[src/rtl/dram_pkg.sv]
// dram_pkg: shared state encoding and CPU-address field layout for the DRAM controller.
// Latency: n/a (types, constants and elaboration-time helpers only).
// Backpressure: n/a.
package dram_pkg;

  typedef enum logic [3:0] {
    IDLE,
    RAS_ON,
    RCD_WAIT,
    ACCESS,
    PRECHARGE,
    REF_CAS,
    REF_RAS,
    REF_HOLD,
    PAGE_OPEN
  } state_t;

  // Column starts above the 32-bit word's byte offset; row sits above column,
  // bank select above row.
  localparam int COL_LSB = 2;
  localparam logic [3:0] CAS_ALL = 4'b1111;

  function automatic int row_lsb(input int col_bits);
    return COL_LSB + col_bits;
  endfunction

  function automatic int bank_lsb(input int row_bits, input int col_bits);
    return COL_LSB + col_bits + row_bits;
  endfunction

  function automatic int max2(input int a, input int b);
    return (a > b) ? a : b;
  endfunction

  // A single-bank part still needs a 1-bit field so widths stay legal.
  function automatic int bank_w(input int num_banks);
    return (num_banks > 1) ? $clog2(num_banks) : 1;
  endfunction

endpackage

[src/rtl/dram_refresh_timer.sv]
// dram_refresh_timer: free-running refresh interval counter plus saturating backlog count.
// Latency: pending rises on the edge the interval counter wraps; falls on the edge i_ref_done is seen.
// Backpressure: backlog saturates at MAX_PENDING; a wrap and a done on the same edge cancel.
// Ports: clock, reset_n (sync, active-low); i_ref_done = one refresh sequence finished;
//        o_pending = outstanding refresh requests.
module dram_refresh_timer #(
  parameter int REFRESH_INTERVAL = 250,
  parameter int MAX_PENDING      = 4
) (
  input  logic                               clock,
  input  logic                               reset_n,
  input  logic                               i_ref_done,
  output logic [$clog2(MAX_PENDING+1)-1:0]   o_pending
);

  localparam int CW = $clog2(REFRESH_INTERVAL);
  localparam int PW = $clog2(MAX_PENDING + 1);

  logic [CW-1:0] r_cnt;
  logic [PW-1:0] r_pending;
  logic          w_wrap;

  assign w_wrap    = (r_cnt == CW'(REFRESH_INTERVAL - 1));
  assign o_pending = r_pending;

  always_ff @(posedge clock) begin
    if (!reset_n) begin
      r_cnt     <= '0;
      r_pending <= '0;
    end else begin
      r_cnt <= w_wrap ? '0 : r_cnt + CW'(1);
      case ({w_wrap, i_ref_done})
        2'b10: if (r_pending != PW'(MAX_PENDING)) r_pending <= r_pending + PW'(1);
        2'b01: if (r_pending != '0) r_pending <= r_pending - PW'(1);
        default: r_pending <= r_pending;
      endcase
    end
  end

endmodule

[src/rtl/dram_controller.sv]
// dram_controller: single-port CPU-to-DRAM controller with CAS-before-RAS refresh arbitration.
// Latency: ras/row one edge after cs&&ds is sampled, cas and waitstate=0 T_RCD edges after ras.
// Backpressure: waitstate=1 holds the CPU until cas; a pending refresh wins over a new access in IDLE.
// Ports: clock, reset_n (sync, active-low); cs/ds/rn_w/addr/byte_selects from the CPU;
//        write/ras/cas/dram_addr to the DRAM; waitstate back to the CPU.
// Option: define DRAM_PAGE_MODE_EN to keep the row open between accesses (fast page mode).
module dram_controller
  import dram_pkg::*;
#(
  parameter int NUM_BANKS        = 2,
  parameter int ROW_BITS         = 11,
  parameter int COL_BITS         = 11,
  parameter int T_RCD            = 2,
  parameter int T_RP             = 2,
  parameter int REFRESH_INTERVAL = 250,
  parameter int MAX_PENDING      = 4
) (
  input  logic                                  clock,
  input  logic                                  reset_n,
  input  logic                                  cs,
  input  logic                                  ds,
  input  logic                                  rn_w,
  input  logic [31:0]                           addr,
  input  logic [3:0]                            byte_selects,
  output logic                                  write,
  output logic [NUM_BANKS-1:0]                  ras,
  output logic [3:0]                            cas,
  output logic [max2(ROW_BITS,COL_BITS)-1:0]    dram_addr,
  output logic                                  waitstate
);

  localparam int AW     = max2(ROW_BITS, COL_BITS);
  localparam int BW     = bank_w(NUM_BANKS);
  localparam int ROW_LO = row_lsb(COL_BITS);
  localparam int BANK_LO = bank_lsb(ROW_BITS, COL_BITS);
  localparam int CNT_W  = $clog2(max2(T_RCD, T_RP) + 1);
  localparam int PW     = $clog2(MAX_PENDING + 1);

  state_t                 r_state, w_state_nxt;
  logic [CNT_W-1:0]       r_cnt, w_cnt_nxt;

  // Request fields captured at access start (and on a page hit).
  logic [BW-1:0]          r_bank;
  logic [ROW_BITS-1:0]    r_row;
  logic [COL_BITS-1:0]    r_col;
  logic                   r_wr;
  logic [3:0]             r_be;

  logic                   r_write, w_write_nxt;
  logic [NUM_BANKS-1:0]   r_ras, w_ras_nxt;
  logic [3:0]             r_cas, w_cas_nxt;
  logic [AW-1:0]          r_dram_addr, w_dram_addr_nxt;
  logic                   r_waitstate, w_waitstate_nxt;

  logic [COL_BITS-1:0]    w_col_in;
  logic [ROW_BITS-1:0]    w_row_in;
  logic [BW-1:0]          w_bank_in;
  logic                   w_req, w_ref_due, w_ref_done, w_load, w_hit;
  logic [PW-1:0]          w_pending;
  logic [BW-1:0]          w_lat_bank;
  logic [ROW_BITS-1:0]    w_lat_row;
  logic [COL_BITS-1:0]    w_lat_col;
  logic                   w_lat_wr;
  logic [3:0]             w_lat_be;
  logic [NUM_BANKS-1:0]   w_ras_bank;
  logic                   w_unused;

  assign w_col_in  = addr[COL_LSB +: COL_BITS];
  assign w_row_in  = addr[ROW_LO +: ROW_BITS];
  assign w_bank_in = (NUM_BANKS > 1) ? addr[BANK_LO +: BW] : '0;
  assign w_unused  = ^{addr[31:BANK_LO+BW], addr[COL_LSB-1:0]};

  assign w_req      = cs && ds;
  assign w_ref_due  = (w_pending != '0);
  assign w_ref_done = (r_state == REF_HOLD);
  assign w_hit      = (w_bank_in == r_bank) && (w_row_in == r_row);

  // Capture on the edge that starts an access, so the output logic can use
  // the live CPU fields on that edge and the held copy afterwards.
  assign w_load = ((r_state == IDLE) && (w_state_nxt == RAS_ON)) ||
                  ((r_state == PAGE_OPEN) && (w_state_nxt == ACCESS));

  assign w_lat_bank = w_load ? w_bank_in    : r_bank;
  assign w_lat_row  = w_load ? w_row_in     : r_row;
  assign w_lat_col  = w_load ? w_col_in     : r_col;
  assign w_lat_wr   = w_load ? ~rn_w        : r_wr;
  assign w_lat_be   = w_load ? byte_selects : r_be;
  assign w_ras_bank = NUM_BANKS'(1) << w_lat_bank;

  dram_refresh_timer #(
    .REFRESH_INTERVAL (REFRESH_INTERVAL),
    .MAX_PENDING      (MAX_PENDING)
  ) u_refresh_timer (
    .clock      (clock),
    .reset_n    (reset_n),
    .i_ref_done (w_ref_done),
    .o_pending  (w_pending)
  );

  // State register (outputs are registered alongside so they change with the state).
  always_ff @(posedge clock) begin
    if (!reset_n) begin
      r_state     <= IDLE;
      r_cnt       <= '0;
      r_bank      <= '0;
      r_row       <= '0;
      r_col       <= '0;
      r_wr        <= 1'b0;
      r_be        <= '0;
      r_write     <= 1'b0;
      r_ras       <= '0;
      r_cas       <= '0;
      r_dram_addr <= '0;
      r_waitstate <= 1'b1;
    end else begin
      r_state <= w_state_nxt;
      r_cnt   <= w_cnt_nxt;
      if (w_load) begin
        r_bank <= w_bank_in;
        r_row  <= w_row_in;
        r_col  <= w_col_in;
        r_wr   <= ~rn_w;
        r_be   <= byte_selects;
      end
      r_write     <= w_write_nxt;
      r_ras       <= w_ras_nxt;
      r_cas       <= w_cas_nxt;
      r_dram_addr <= w_dram_addr_nxt;
      r_waitstate <= w_waitstate_nxt;
    end
  end

  // Next-state and wait counter. RCD_WAIT lasts T_RCD-1 cycles so cas lands
  // T_RCD edges after ras; PRECHARGE lasts T_RP cycles.
  always_comb begin
    w_state_nxt = r_state;
    case (r_state)
      IDLE: begin
        if (w_ref_due)  w_state_nxt = REF_CAS;
        else if (w_req) w_state_nxt = RAS_ON;
      end
      RAS_ON:    w_state_nxt = RCD_WAIT;
      RCD_WAIT:  if (r_cnt == '0) w_state_nxt = ACCESS;
      ACCESS: begin
        if (!cs) begin
`ifdef DRAM_PAGE_MODE_EN
          w_state_nxt = PAGE_OPEN;
`else
          w_state_nxt = PRECHARGE;
`endif
        end
      end
      PRECHARGE: if (r_cnt == '0) w_state_nxt = IDLE;
      REF_CAS:   w_state_nxt = REF_RAS;
      REF_RAS:   w_state_nxt = REF_HOLD;
      REF_HOLD:  w_state_nxt = PRECHARGE;
      PAGE_OPEN: begin
`ifdef DRAM_PAGE_MODE_EN
        if (w_ref_due)  w_state_nxt = PRECHARGE;
        else if (w_req) w_state_nxt = w_hit ? ACCESS : PRECHARGE;
`else
        w_state_nxt = IDLE;
`endif
      end
      default:   w_state_nxt = IDLE;
    endcase

    w_cnt_nxt = r_cnt;
    if ((w_state_nxt == RCD_WAIT) && (r_state != RCD_WAIT))
      w_cnt_nxt = CNT_W'(T_RCD - 2);
    else if ((w_state_nxt == PRECHARGE) && (r_state != PRECHARGE))
      w_cnt_nxt = CNT_W'(T_RP - 1);
    else if (r_cnt != '0)
      w_cnt_nxt = r_cnt - CNT_W'(1);
  end

  // Output values for the state being entered.
  always_comb begin
    w_write_nxt     = 1'b0;
    w_ras_nxt       = '0;
    w_cas_nxt       = '0;
    w_waitstate_nxt = 1'b1;
    w_dram_addr_nxt = r_dram_addr;
    case (w_state_nxt)
      RAS_ON: begin
        w_ras_nxt       = w_ras_bank;
        w_write_nxt     = w_lat_wr;
        w_dram_addr_nxt = AW'(w_lat_row);
      end
      RCD_WAIT: begin
        w_ras_nxt       = w_ras_bank;
        w_write_nxt     = w_lat_wr;
        w_dram_addr_nxt = AW'(w_lat_col);
      end
      ACCESS: begin
        w_ras_nxt       = w_ras_bank;
        w_write_nxt     = w_lat_wr;
        w_dram_addr_nxt = AW'(w_lat_col);
        w_cas_nxt       = w_lat_wr ? w_lat_be : CAS_ALL;
        w_waitstate_nxt = 1'b0;
      end
      PAGE_OPEN: w_ras_nxt = w_ras_bank;
      REF_CAS:   w_cas_nxt = CAS_ALL;
      REF_RAS, REF_HOLD: begin
        w_cas_nxt = CAS_ALL;
        w_ras_nxt = '1;
      end
      default: ;
    endcase
  end

  assign write     = r_write;
  assign ras       = r_ras;
  assign cas       = r_cas;
  assign dram_addr = r_dram_addr;
  assign waitstate = r_waitstate;

endmodule

[config.mk]
export PLATFORM = asap7
export DESIGN_NAME = dram_controller
export DESIGN_NICKNAME = d
export VERILOG_FILES = /design/src/rtl/dram_pkg.sv /design/src/rtl/dram_refresh_timer.sv /design/src/rtl/dram_controller.sv
export SDC_FILE = /design/constraint.sdc
export NUM_CORES = 1
export LEC_CHECK = 0
export BUFFER_PORTS_ARGS = -buffer_cell BUFx4_ASAP7_75t_R
export CAP_MARGIN = 20
export CORE_MARGIN = 1.2
export CORE_UTILIZATION = 52
export CORNER = BC
export DETAILED_ROUTE_END_ITERATION = 10
export PLACE_DENSITY = 0.77
export SYNTH_ARGS = -nofsm -noshare
export SYNTH_HDL_FRONTEND = slang
export SYNTH_SLANG_ARGS = --single-unit
[constraint.sdc]
# times in ps, capacitances in fF
create_clock -name clock -period 210 [get_ports clock]
set_input_delay 42 -clock clock [delete_from_list [all_inputs] [get_ports clock]]
set_output_delay 42 -clock clock [all_outputs]
set_load 2 [all_outputs]
==> flow_summary.toml, run 1 <==
[logic_synthesis]
yosysWarnings = 1
synth-seq-cells = 52
syn_area_um2 = 36.17
ys_types = 34
syn-instance-count = 271
synth_fp_nets = 312
synth.avg_cell_area_um2 = 0.1335
ys_seq_area_share_pct = 41.92

[worst_setup_path]
arrival_ps = 236
worstPathRequired_ps = 243
r2r-start = "r_state[2]"
critPathKind = "flip-flop to flip-flop"
start_kind = "flip-flop"
ff2ff_setup_slack_ps = 8
critPathMaxFanout = 22
worst_r2r_endpoint = "dram_addr[7]"
crit_path_end_kind = "flip-flop"
r2r_cells = 6

[cells_and_area]
diodes = 0
drive_above_1_share_pct = 42.51
fin_util_pct = 65.08
seqCellArea_um2 = 15.19
multi_input_area_um2 = 17.95
fin_nets = 367
nFillCells = 364
syn_to_final_growth_pct = 20.40

[sta]
worst_pin_slew_ps = 48.28
finalClockSkew_ps = 3.521
slew-limit-headroom_pct = 84.91
setup_viol = 0
rsz0062_at_grt = "false"
finalMaxSlewViolations = 0
finalHoldViolations = 0
fin_setup_tns_ps = 0
fmax_ghz = 4.940
period_minus_slack_ps = 202.4
fin_crit_sh_pct = 96.40

[clock_network]
htree_levels = 2
cts_tree = "built"
cts_made_buffers = 5
clock-sinks = 52
clk_pin_slew_worst_paths_ps = 33
holdBufCountCts = 0
cts_root_buf = "BUFx2"
clock_latency_ps = 42
clockBufferDepth = 2

[route]
dr.pass1.iters = 2
postRouteAntennaNets = 0
drcViolationCount = 0
wl_um = 576
initialDrtViolationCount = 89
wl_per_cell_um = 1.488
post_drt_via_cell_ratio = 6.121
dr_total_vias = 2369

[placed_design]
io_buffers = 50
dp_hpwl_um = 432.3
place_congestion = 0.5302

[die]
die_area_um2 = 115.3
floorplan.rows = 30
ios = 60
chipWidth_um = 10.74
die_height_um = 10.74
initial_core_util_pct = 54.05
coreArea_um2 = 66.92

[worst_hold_path]
holdPathStages = 2
hold_start = "reset_n"
min_path_type = "input pin to flip-flop"
worstHoldEndpoint = "waitstate"

[global_routing]
globalRouteOverflowTotal = 0
grt_pass1_vias = 2307
grt_max_degree = 28
grt_use_m2_pct = 15.18
gr-usage-m3_pct = 11.98
busiest_layer = "M2"
grt_first_pass_wirelength_um = 972
grt_usage_pct = 6.414
grt_use_m4_pct = 1.961

[power]
p_leak_uw = 0.02880
pwr-share-comb_pct = 25.1
vdd_drop_max_mv = 3.934
switchingPower_uw = 230.0
sequentialPowerShare_pct = 51.9
power.density_mw_per_mm2 = 19230
p_int_uw = 607.4
swShare_pct = 27.46
power_frac_clock_pct = 23.0

[job]
drv_cap = 0

[run_status]
status = "completed"
logic make-up (layout without fill, tap and decap cells):
group           count (synthesis)  in the layout  share of synthesized area (%)
buf+inv                        47            103                          8.464
xor+xnor                        5              5                          2.217
compound gates                 69             69                          21.40
flops                          52             52                          41.92
simple gates                   98             98                          26.00
synthesized netlist by cell type (all sizes together):
cell    instances  area (um^2)
DFFHQN         52        15.16
INV            31        1.356
AO21           30        2.624
AND2           26        2.274
NAND2          21        1.837
BUF            16        1.706
NOR2           16        1.400
OA211          13        1.516
AND3            9       0.7873
OA21            9       0.9185
OR2             6       0.5249
OR3             5       0.4374
NOR3            4       0.6415
OAI21           4       0.4666
OR4             4       0.4082
AOI211          3       0.5249
NAND3           3       0.4811
XOR2            3       0.4811
AND4            2       0.2041
AOI21           2       0.2333
OA31            2       0.4374
XNOR2           2       0.3208
AND5            1       0.2916
AO222           1       0.1750
AO31            1       0.2333
AO32            1       0.1166
AOI221          1       0.2041
AOI22           1       0.1458
OA33            1       0.1458
OR5             1       0.1166
flip-flops by register name, indices dropped and copies added, names as in the netlist:
signal and flops:
write 1, waitstate 1, ras 2, u_refresh_timer.r_cnt 8, r_col 11, u_refresh_timer.o_pending 3
r_bank 1, r_wr 1, r_cnt 2, cas 4, dram_addr 11, r_be 4
r_state 3
area by class of cell:
type / instances / area share [%]
multi-input combinational: 172 / 41.21
sequential: 52 / 34.88
timing repair buffer: 64 / 15.07
tap: 60 / 4.017
inverter: 31 / 3.113
clock buffer: 7 / 1.540
clock inverter: 1 / 0.1674
per-layer routing:
metal | wire, um | up-vias | part of all wire, %
M1 | - | 1013 | -
M2 | 252 | 1235 | 44
M3 | 249 | 92 | 43
M4 | 46 | 29 | 8.0
M5 | 27 | 0 | 4.7
M6 | 0 | 0 | 0
M7 | 0 | - | 0
power groups by stage:
stage / clock network (uW) / logic [uW] / registers (uW)
2_1_floorplan: 0 / 154 / 447
3_3_place_gp: 0 / 210 / 449
3_5_place_dp: 0 / 211 / 449
4_1_cts: 197 / 212 / 434
5_1_grt: 207 / 220 / 436
6_report: 193 / 210 / 434
placed cells by master (no fill, tap or decap):
master	n
AND2x2	26
AND3x1	9
AND4x1	2
AND5x2	1
AO21x1	30
AO222x2	1
AO31x2	1
AO32x1	1
AOI211x1	3
AOI21x1	2
AOI221x1	1
AOI22x1	1
BUFx12	1
BUFx2	6
BUFx3	10
BUFx4	50
BUFx6f	4
DFFHQNx1	50
DFFHQNx2	2
INVx1	31
INVx3	1
NAND2x1	21
NAND3x1	3
NOR2x1	16
NOR3x1	4
OA211x2	13
OA21x2	9
OA31x2	2
OA33x2	1
OAI21x1	4
OR2x2	6
OR3x1	5
OR4x1	4
OR5x1	1
XNOR2x2	2
XOR2x2	3
worst max-delay path by stage:
stage               start       endpoint  slack, ps  cells past startpoint
4_1_cts        r_state[2]   dram_addr[9]          2                      6
6_report       r_state[2]   dram_addr[7]          8                      6
3_5_place_dp   r_state[1]          write          3                      7
5_1_grt        r_state[1]  dram_addr[10]          2                      7
3_3_place_gp   r_state[2]   dram_addr[9]          4                      6
2_1_floorplan  r_state[1]  dram_addr[10]         14                      7
critical path, cell delays in order (launching register included):
cell and delay (ps):
DFFHQNx2 60, INVx1 21, AO222x2 38, AO31x2 18
BUFx6f 18, NAND2x1 11, OA211x2 20
stage by stage:
stage          instance area, um^2  hold WS (ps)  power, uW  setup slack, ps  instances
2_1_floorplan                36.17         45.60      600.6            13.62        271
3_3_place_gp                 42.78         47.07      658.2            3.586        379
3_5_place_dp                 42.78         47.40      659.7            2.966        379
4_1_cts                      43.52         22.33      843.2            2.090        387
5_1_grt                      43.55         22.15      863.5            2.084        387
6_report                     43.55         24.12      837.4            7.562        387
repair_timing:
item	4_1_cts	5_1_grt
setup buffers	0	0
resized for setup	0	2
endpoints found under the setup margin	0	12
(Power assumes the default switching activity.)
==> run 2, diff against run 1 <==
Settings changed: RECOVER_POWER set to 100.
==> flow_summary.toml, run 2 (synthesized netlist as in run 1, its figures left out) <==
[power]
pwr-share-comb_pct = 25.1
switchingPower_uw = 230.0
vdd_drop_max_mv = 3.933
power_uw = 837.1
p_int_uw = 607.2
swShare_pct = 27.47
power_frac_clock_pct = 23.0
power.density_mw_per_mm2 = 19240
sequentialPowerShare_pct = 51.9
p_leak_uw = 0.02867

[sta]
fmax_ghz = 4.956
fin_setup_tns_ps = 0
period_minus_slack_ps = 201.8
worst_pin_slew_ps = 48.28
fin_crit_sh_pct = 96.09
rsz0062_at_grt = "false"
finalHoldViolations = 0
slew-limit-headroom_pct = 84.91
finalMaxSlewViolations = 0
finalClockSkew_ps = 3.520
setup_viol = 0

[route]
post_drt_via_cell_ratio = 6.121
dr_total_vias = 2369
postRouteAntennaNets = 0
wl_per_cell_um = 1.488
dr.pass1.iters = 2
initialDrtViolationCount = 89
wl_um = 576
drcViolationCount = 0

[cells_and_area]
mostFrequentLayoutCells = "DFFHQNx1 (50), BUFx4 (50), INVx1 (31)"
layout.cells.non_filler = 387
syn_to_final_growth_pct = 20.27
fin_area_um2 = 43.51
nFillCells = 364
diodes = 0
fin_nets = 367
fin_util_pct = 65.01
drive_above_1_share_pct = 42.51

[placed_design]
dp_hpwl_um = 432.3
placed_area_um2 = 42.78
place_inst = 379
io_buffers = 50
place_congestion = 0.5302

[clock_network]
cts_tree = "built"
clock-sinks = 52
clockBufferDepth = 2
clock_latency_ps = 42
cts_root_buf = "BUFx2"
clk_pin_slew_worst_paths_ps = 33
cts_made_buffers = 5
htree_levels = 2

[global_routing]
grt_max_degree = 28
grt_usage_pct = 6.414
globalRouteOverflowTotal = 0
grt_first_pass_wirelength_um = 972
grt_pass1_vias = 2307

[worst_hold_path]
min_path_type = "input pin to flip-flop"

[die]
initial_core_util_pct = 54.05
die_area_um2 = 115.3
die_height_um = 10.74
chipWidth_um = 10.74
floorplan.rows = 30
coreArea_um2 = 66.92
ios = 60

[worst_setup_path]
critPathKind = "flip-flop to flip-flop"
cp_top_family = "compound AO/OA/AOI/OAI gates"
critPathBufInv = 2
cp_cell_sequence = "INVx1, AO222x2, AO31x2, BUFx6f, NAND2x1, OA211x2"
crit_path_end_kind = "flip-flop"
worstPathRequired_ps = 243
slowest_delay_ps = 60
arrival_ps = 235
critPathMaxFanout = 22
start_kind = "flip-flop"
cp_slowest_cell = "DFFHQNx2"

[job]
drv_cap = 0

[run_status]
status = "completed"
run 2: routing by layer:
metal  up-vias  GRT usage, %  wire length [um]
M1        1013             -                 -
M4          29         1.961                46
M7           -             0                 0
M6           0             0                 0
M5           0         2.256                27
M2        1235         15.18               252
M3          92         11.98               249
run 2: layout make-up:
| cell class | instances | area (um^2) | area share [%] |
|---|---|---|---|
| Multi-Input combinational cell | 172 | 17.95 | 41.25 |
| Clock buffer | 7 | 0.6707 | 1.542 |
| Timing Repair Buffer | 64 | 6.517 | 14.98 |
| Inverter | 31 | 1.356 | 3.117 |
| Clock inverter | 1 | 0.07290 | 0.1676 |
| Sequential cell | 52 | 15.19 | 34.92 |
| Tap cell | 60 | 1.750 | 4.021 |
run 2: power by group through the flow:
| stage | Combinational (uW) | Sequential (uW) | Clock [uW] |
|---|---|---|---|
| after CTS | 212 | 434 | 197 |
| after global routing | 220 | 436 | 207 |
| final | 210 | 434 | 193 |
| after global placement | 210 | 449 | 0 |
| after floorplan | 154 | 447 | 0 |
| after detailed placement | 211 | 449 | 0 |
run 2: repair_timing:
action	CTS	global route
setup buffers	0	0
gates resized for setup	0	2
hold buffers	0	0
setup endpoints to repair	0	12
run 2: path summary, 6_finish.rpt:
| path | slack (ps) | start | end | cells past startpoint |
|---|---|---|---|---|
| hold / removal | 24 | reset_n | waitstate | 2 |
| hold reg to reg | 49 | u_refresh_timer.r_cnt[6] | u_refresh_timer.r_cnt[6] | 2 |
| setup reg to reg | 8 | r_state[2] | dram_addr[7] | 6 |
| setup / recovery | 8 | r_state[2] | dram_addr[7] | 6 |
run 2: through the flow:
step | worst slack [ps] | hold WS, ps
6_report | 8.213 | 24.04
4_1_cts | 2.090 | 22.33
2_1_floorplan | 13.62 | 45.60
3_3_place_gp | 3.586 | 47.07
3_5_place_dp | 2.966 | 47.40
5_1_grt | 2.058 | 22.07
==> run 3, diff against run 2 <==
Settings changed: CORE_UTILIZATION 52 to 49, GPL_TIMING_DRIVEN set to 0, SETUP_SLACK_MARGIN set to 20.0.
Clock period 210 ps to 170 ps, I/O delays scaled along.
==> flow_summary.toml, run 3 (synthesized netlist as in run 1, its figures left out) <==
[route]
dr_total_vias = 2647
postRouteAntennaNets = 0
initialDrtViolationCount = 46
wl_um = 723
drcViolationCount = 0
post_drt_via_cell_ratio = 6.099
dr.pass1.iters = 4
wl_per_cell_um = 1.666

[sta]
fin_setup_tns_ps = -664.3
fmax_ghz = 5.041
finalClockSkew_ps = 4.951
setup_viol = 38
worst_pin_slew_ps = 44.59
finalHoldViolations = 0
fin_crit_sh_pct = 116.7
period_minus_slack_ps = 198.4
worst_slack_ps = -28.35
slew-limit-headroom_pct = 86.07
finalMaxSlewViolations = 0
rsz0062_at_grt = "true"

[placed_design]
io_buffers = 50
dp_hpwl_um = 493.9
placed_area_um2 = 44.47
place_inst = 383
place_congestion = 0.5355

[cells_and_area]
final_common_cell = "BUFx4"
mostFrequentLayoutCells = "BUFx4 (50), DFFHQNx1 (47), BUFx3 (33)"
diodes = 0
fin_area_um2 = 50.58
layout.cells.non_filler = 434
fin_nets = 412
fin_util_pct = 70.82
drive_above_1_share_pct = 55.65
syn_to_final_growth_pct = 39.82

[clock_network]
cts_tree = "built"
clockBufferDepth = 2
clock_latency_ps = 44
clk_pin_slew_worst_paths_ps = 37
clock-sinks = 52
cts_root_buf = "BUFx2"
cts_made_buffers = 5
holdBufCountCts = 0
htree_levels = 2

[global_routing]
grt_first_pass_wirelength_mm = 1.169
globalRouteOverflowTotal = 0
grt_usage_pct = 7.346
grt_max_degree = 18
grt_pass1_vias = 2563

[worst_setup_path]
worstPathRequired_ps = 206
arrival_ps = 234
critPathMaxFanout = 8
crit_path_end_kind = "flip-flop"
critPathKind = "flip-flop to flip-flop"
start_kind = "flip-flop"
ff2ff_setup_slack_ps = -28

[run_status]
status = "complete, but fails checks"
violations = "setup timing"

[die]
die_area_um2 = 120.8
initial_core_util_pct = 50.65
die_height_um = 10.99
chipWidth_um = 10.99
coreArea_um2 = 71.41
ios = 60
floorplan.rows = 31

[power]
power.density_mw_per_mm2 = 23500
power_uw = 1189
p_leak_uw = 0.03670
vdd_drop_max_mv = 6.289

[job]
drv_cap = 0

[worst_hold_path]
min_path_type = "input pin to flip-flop"
run 3: worst paths after layout:
path	startpoint	end	depth (start not counted)
hold reg to reg	u_refresh_timer.r_cnt[6]	u_refresh_timer.r_cnt[6]	2
setup reg to reg	r_state[0]	dram_addr[9]	7
setup / recovery	r_state[0]	dram_addr[9]	7
hold / removal	rn_w	r_wr	3
run 3: area by class of cell:
class | count | area, um^2
clock buffer | 6 | 0.8019
timing repair buffer | 93 | 9.579
buffer | 16 | 2.362
sequential | 52 | 15.24
inverter | 31 | 1.356
multi-input combinational | 172 | 19.25
clock inverter | 2 | 0.1895
tap | 62 | 1.808
fill | 366 | 20.83
run 3: power by group:
part           total [uW]  switching, uW  internal [uW]
combinational         359            145            214
sequential            537           22.9            514
clock                 293            164            129
total                1190            331            857
run 3: routing by layer:
layer,vias to the layer above,wire length [um],GRT usage [%]
M7,-,0,0
M5,0,28,2.077
M3,118,362,15.32
M2,1397,285,16.26
M6,0,0,0
M4,31,46,1.874
M1,1101,-,-
run 3: critical path, cell delays in order (launching register included):
cell,delay (ps)
DFFHQNx2,54
BUFx6f,20
OAI21x1,9
AO222x2,34
AO31x2,23
BUFx6f,18
NAND2x1,9
OA211x2,19
run 3: timing repair:
| action | CTS | global route |
|---|---|---|
| resized for setup | 32 | 13 |
| setup buffers | 26 | 12 |
| pin swaps | 14 | 9 |
| cloned | 5 | 0 |
| endpoints found under the setup margin | 53 | 58 |
run 3: stage by stage:
stage,setup slack (ps),hold WS (ps)
CTS,-25.93,13.82
finish,-28.35,14.54
global route,-32.99,12.70
floorplan,-24.67,43.56
detailed placement,-36.07,47.30
global placement,-36.79,46.91
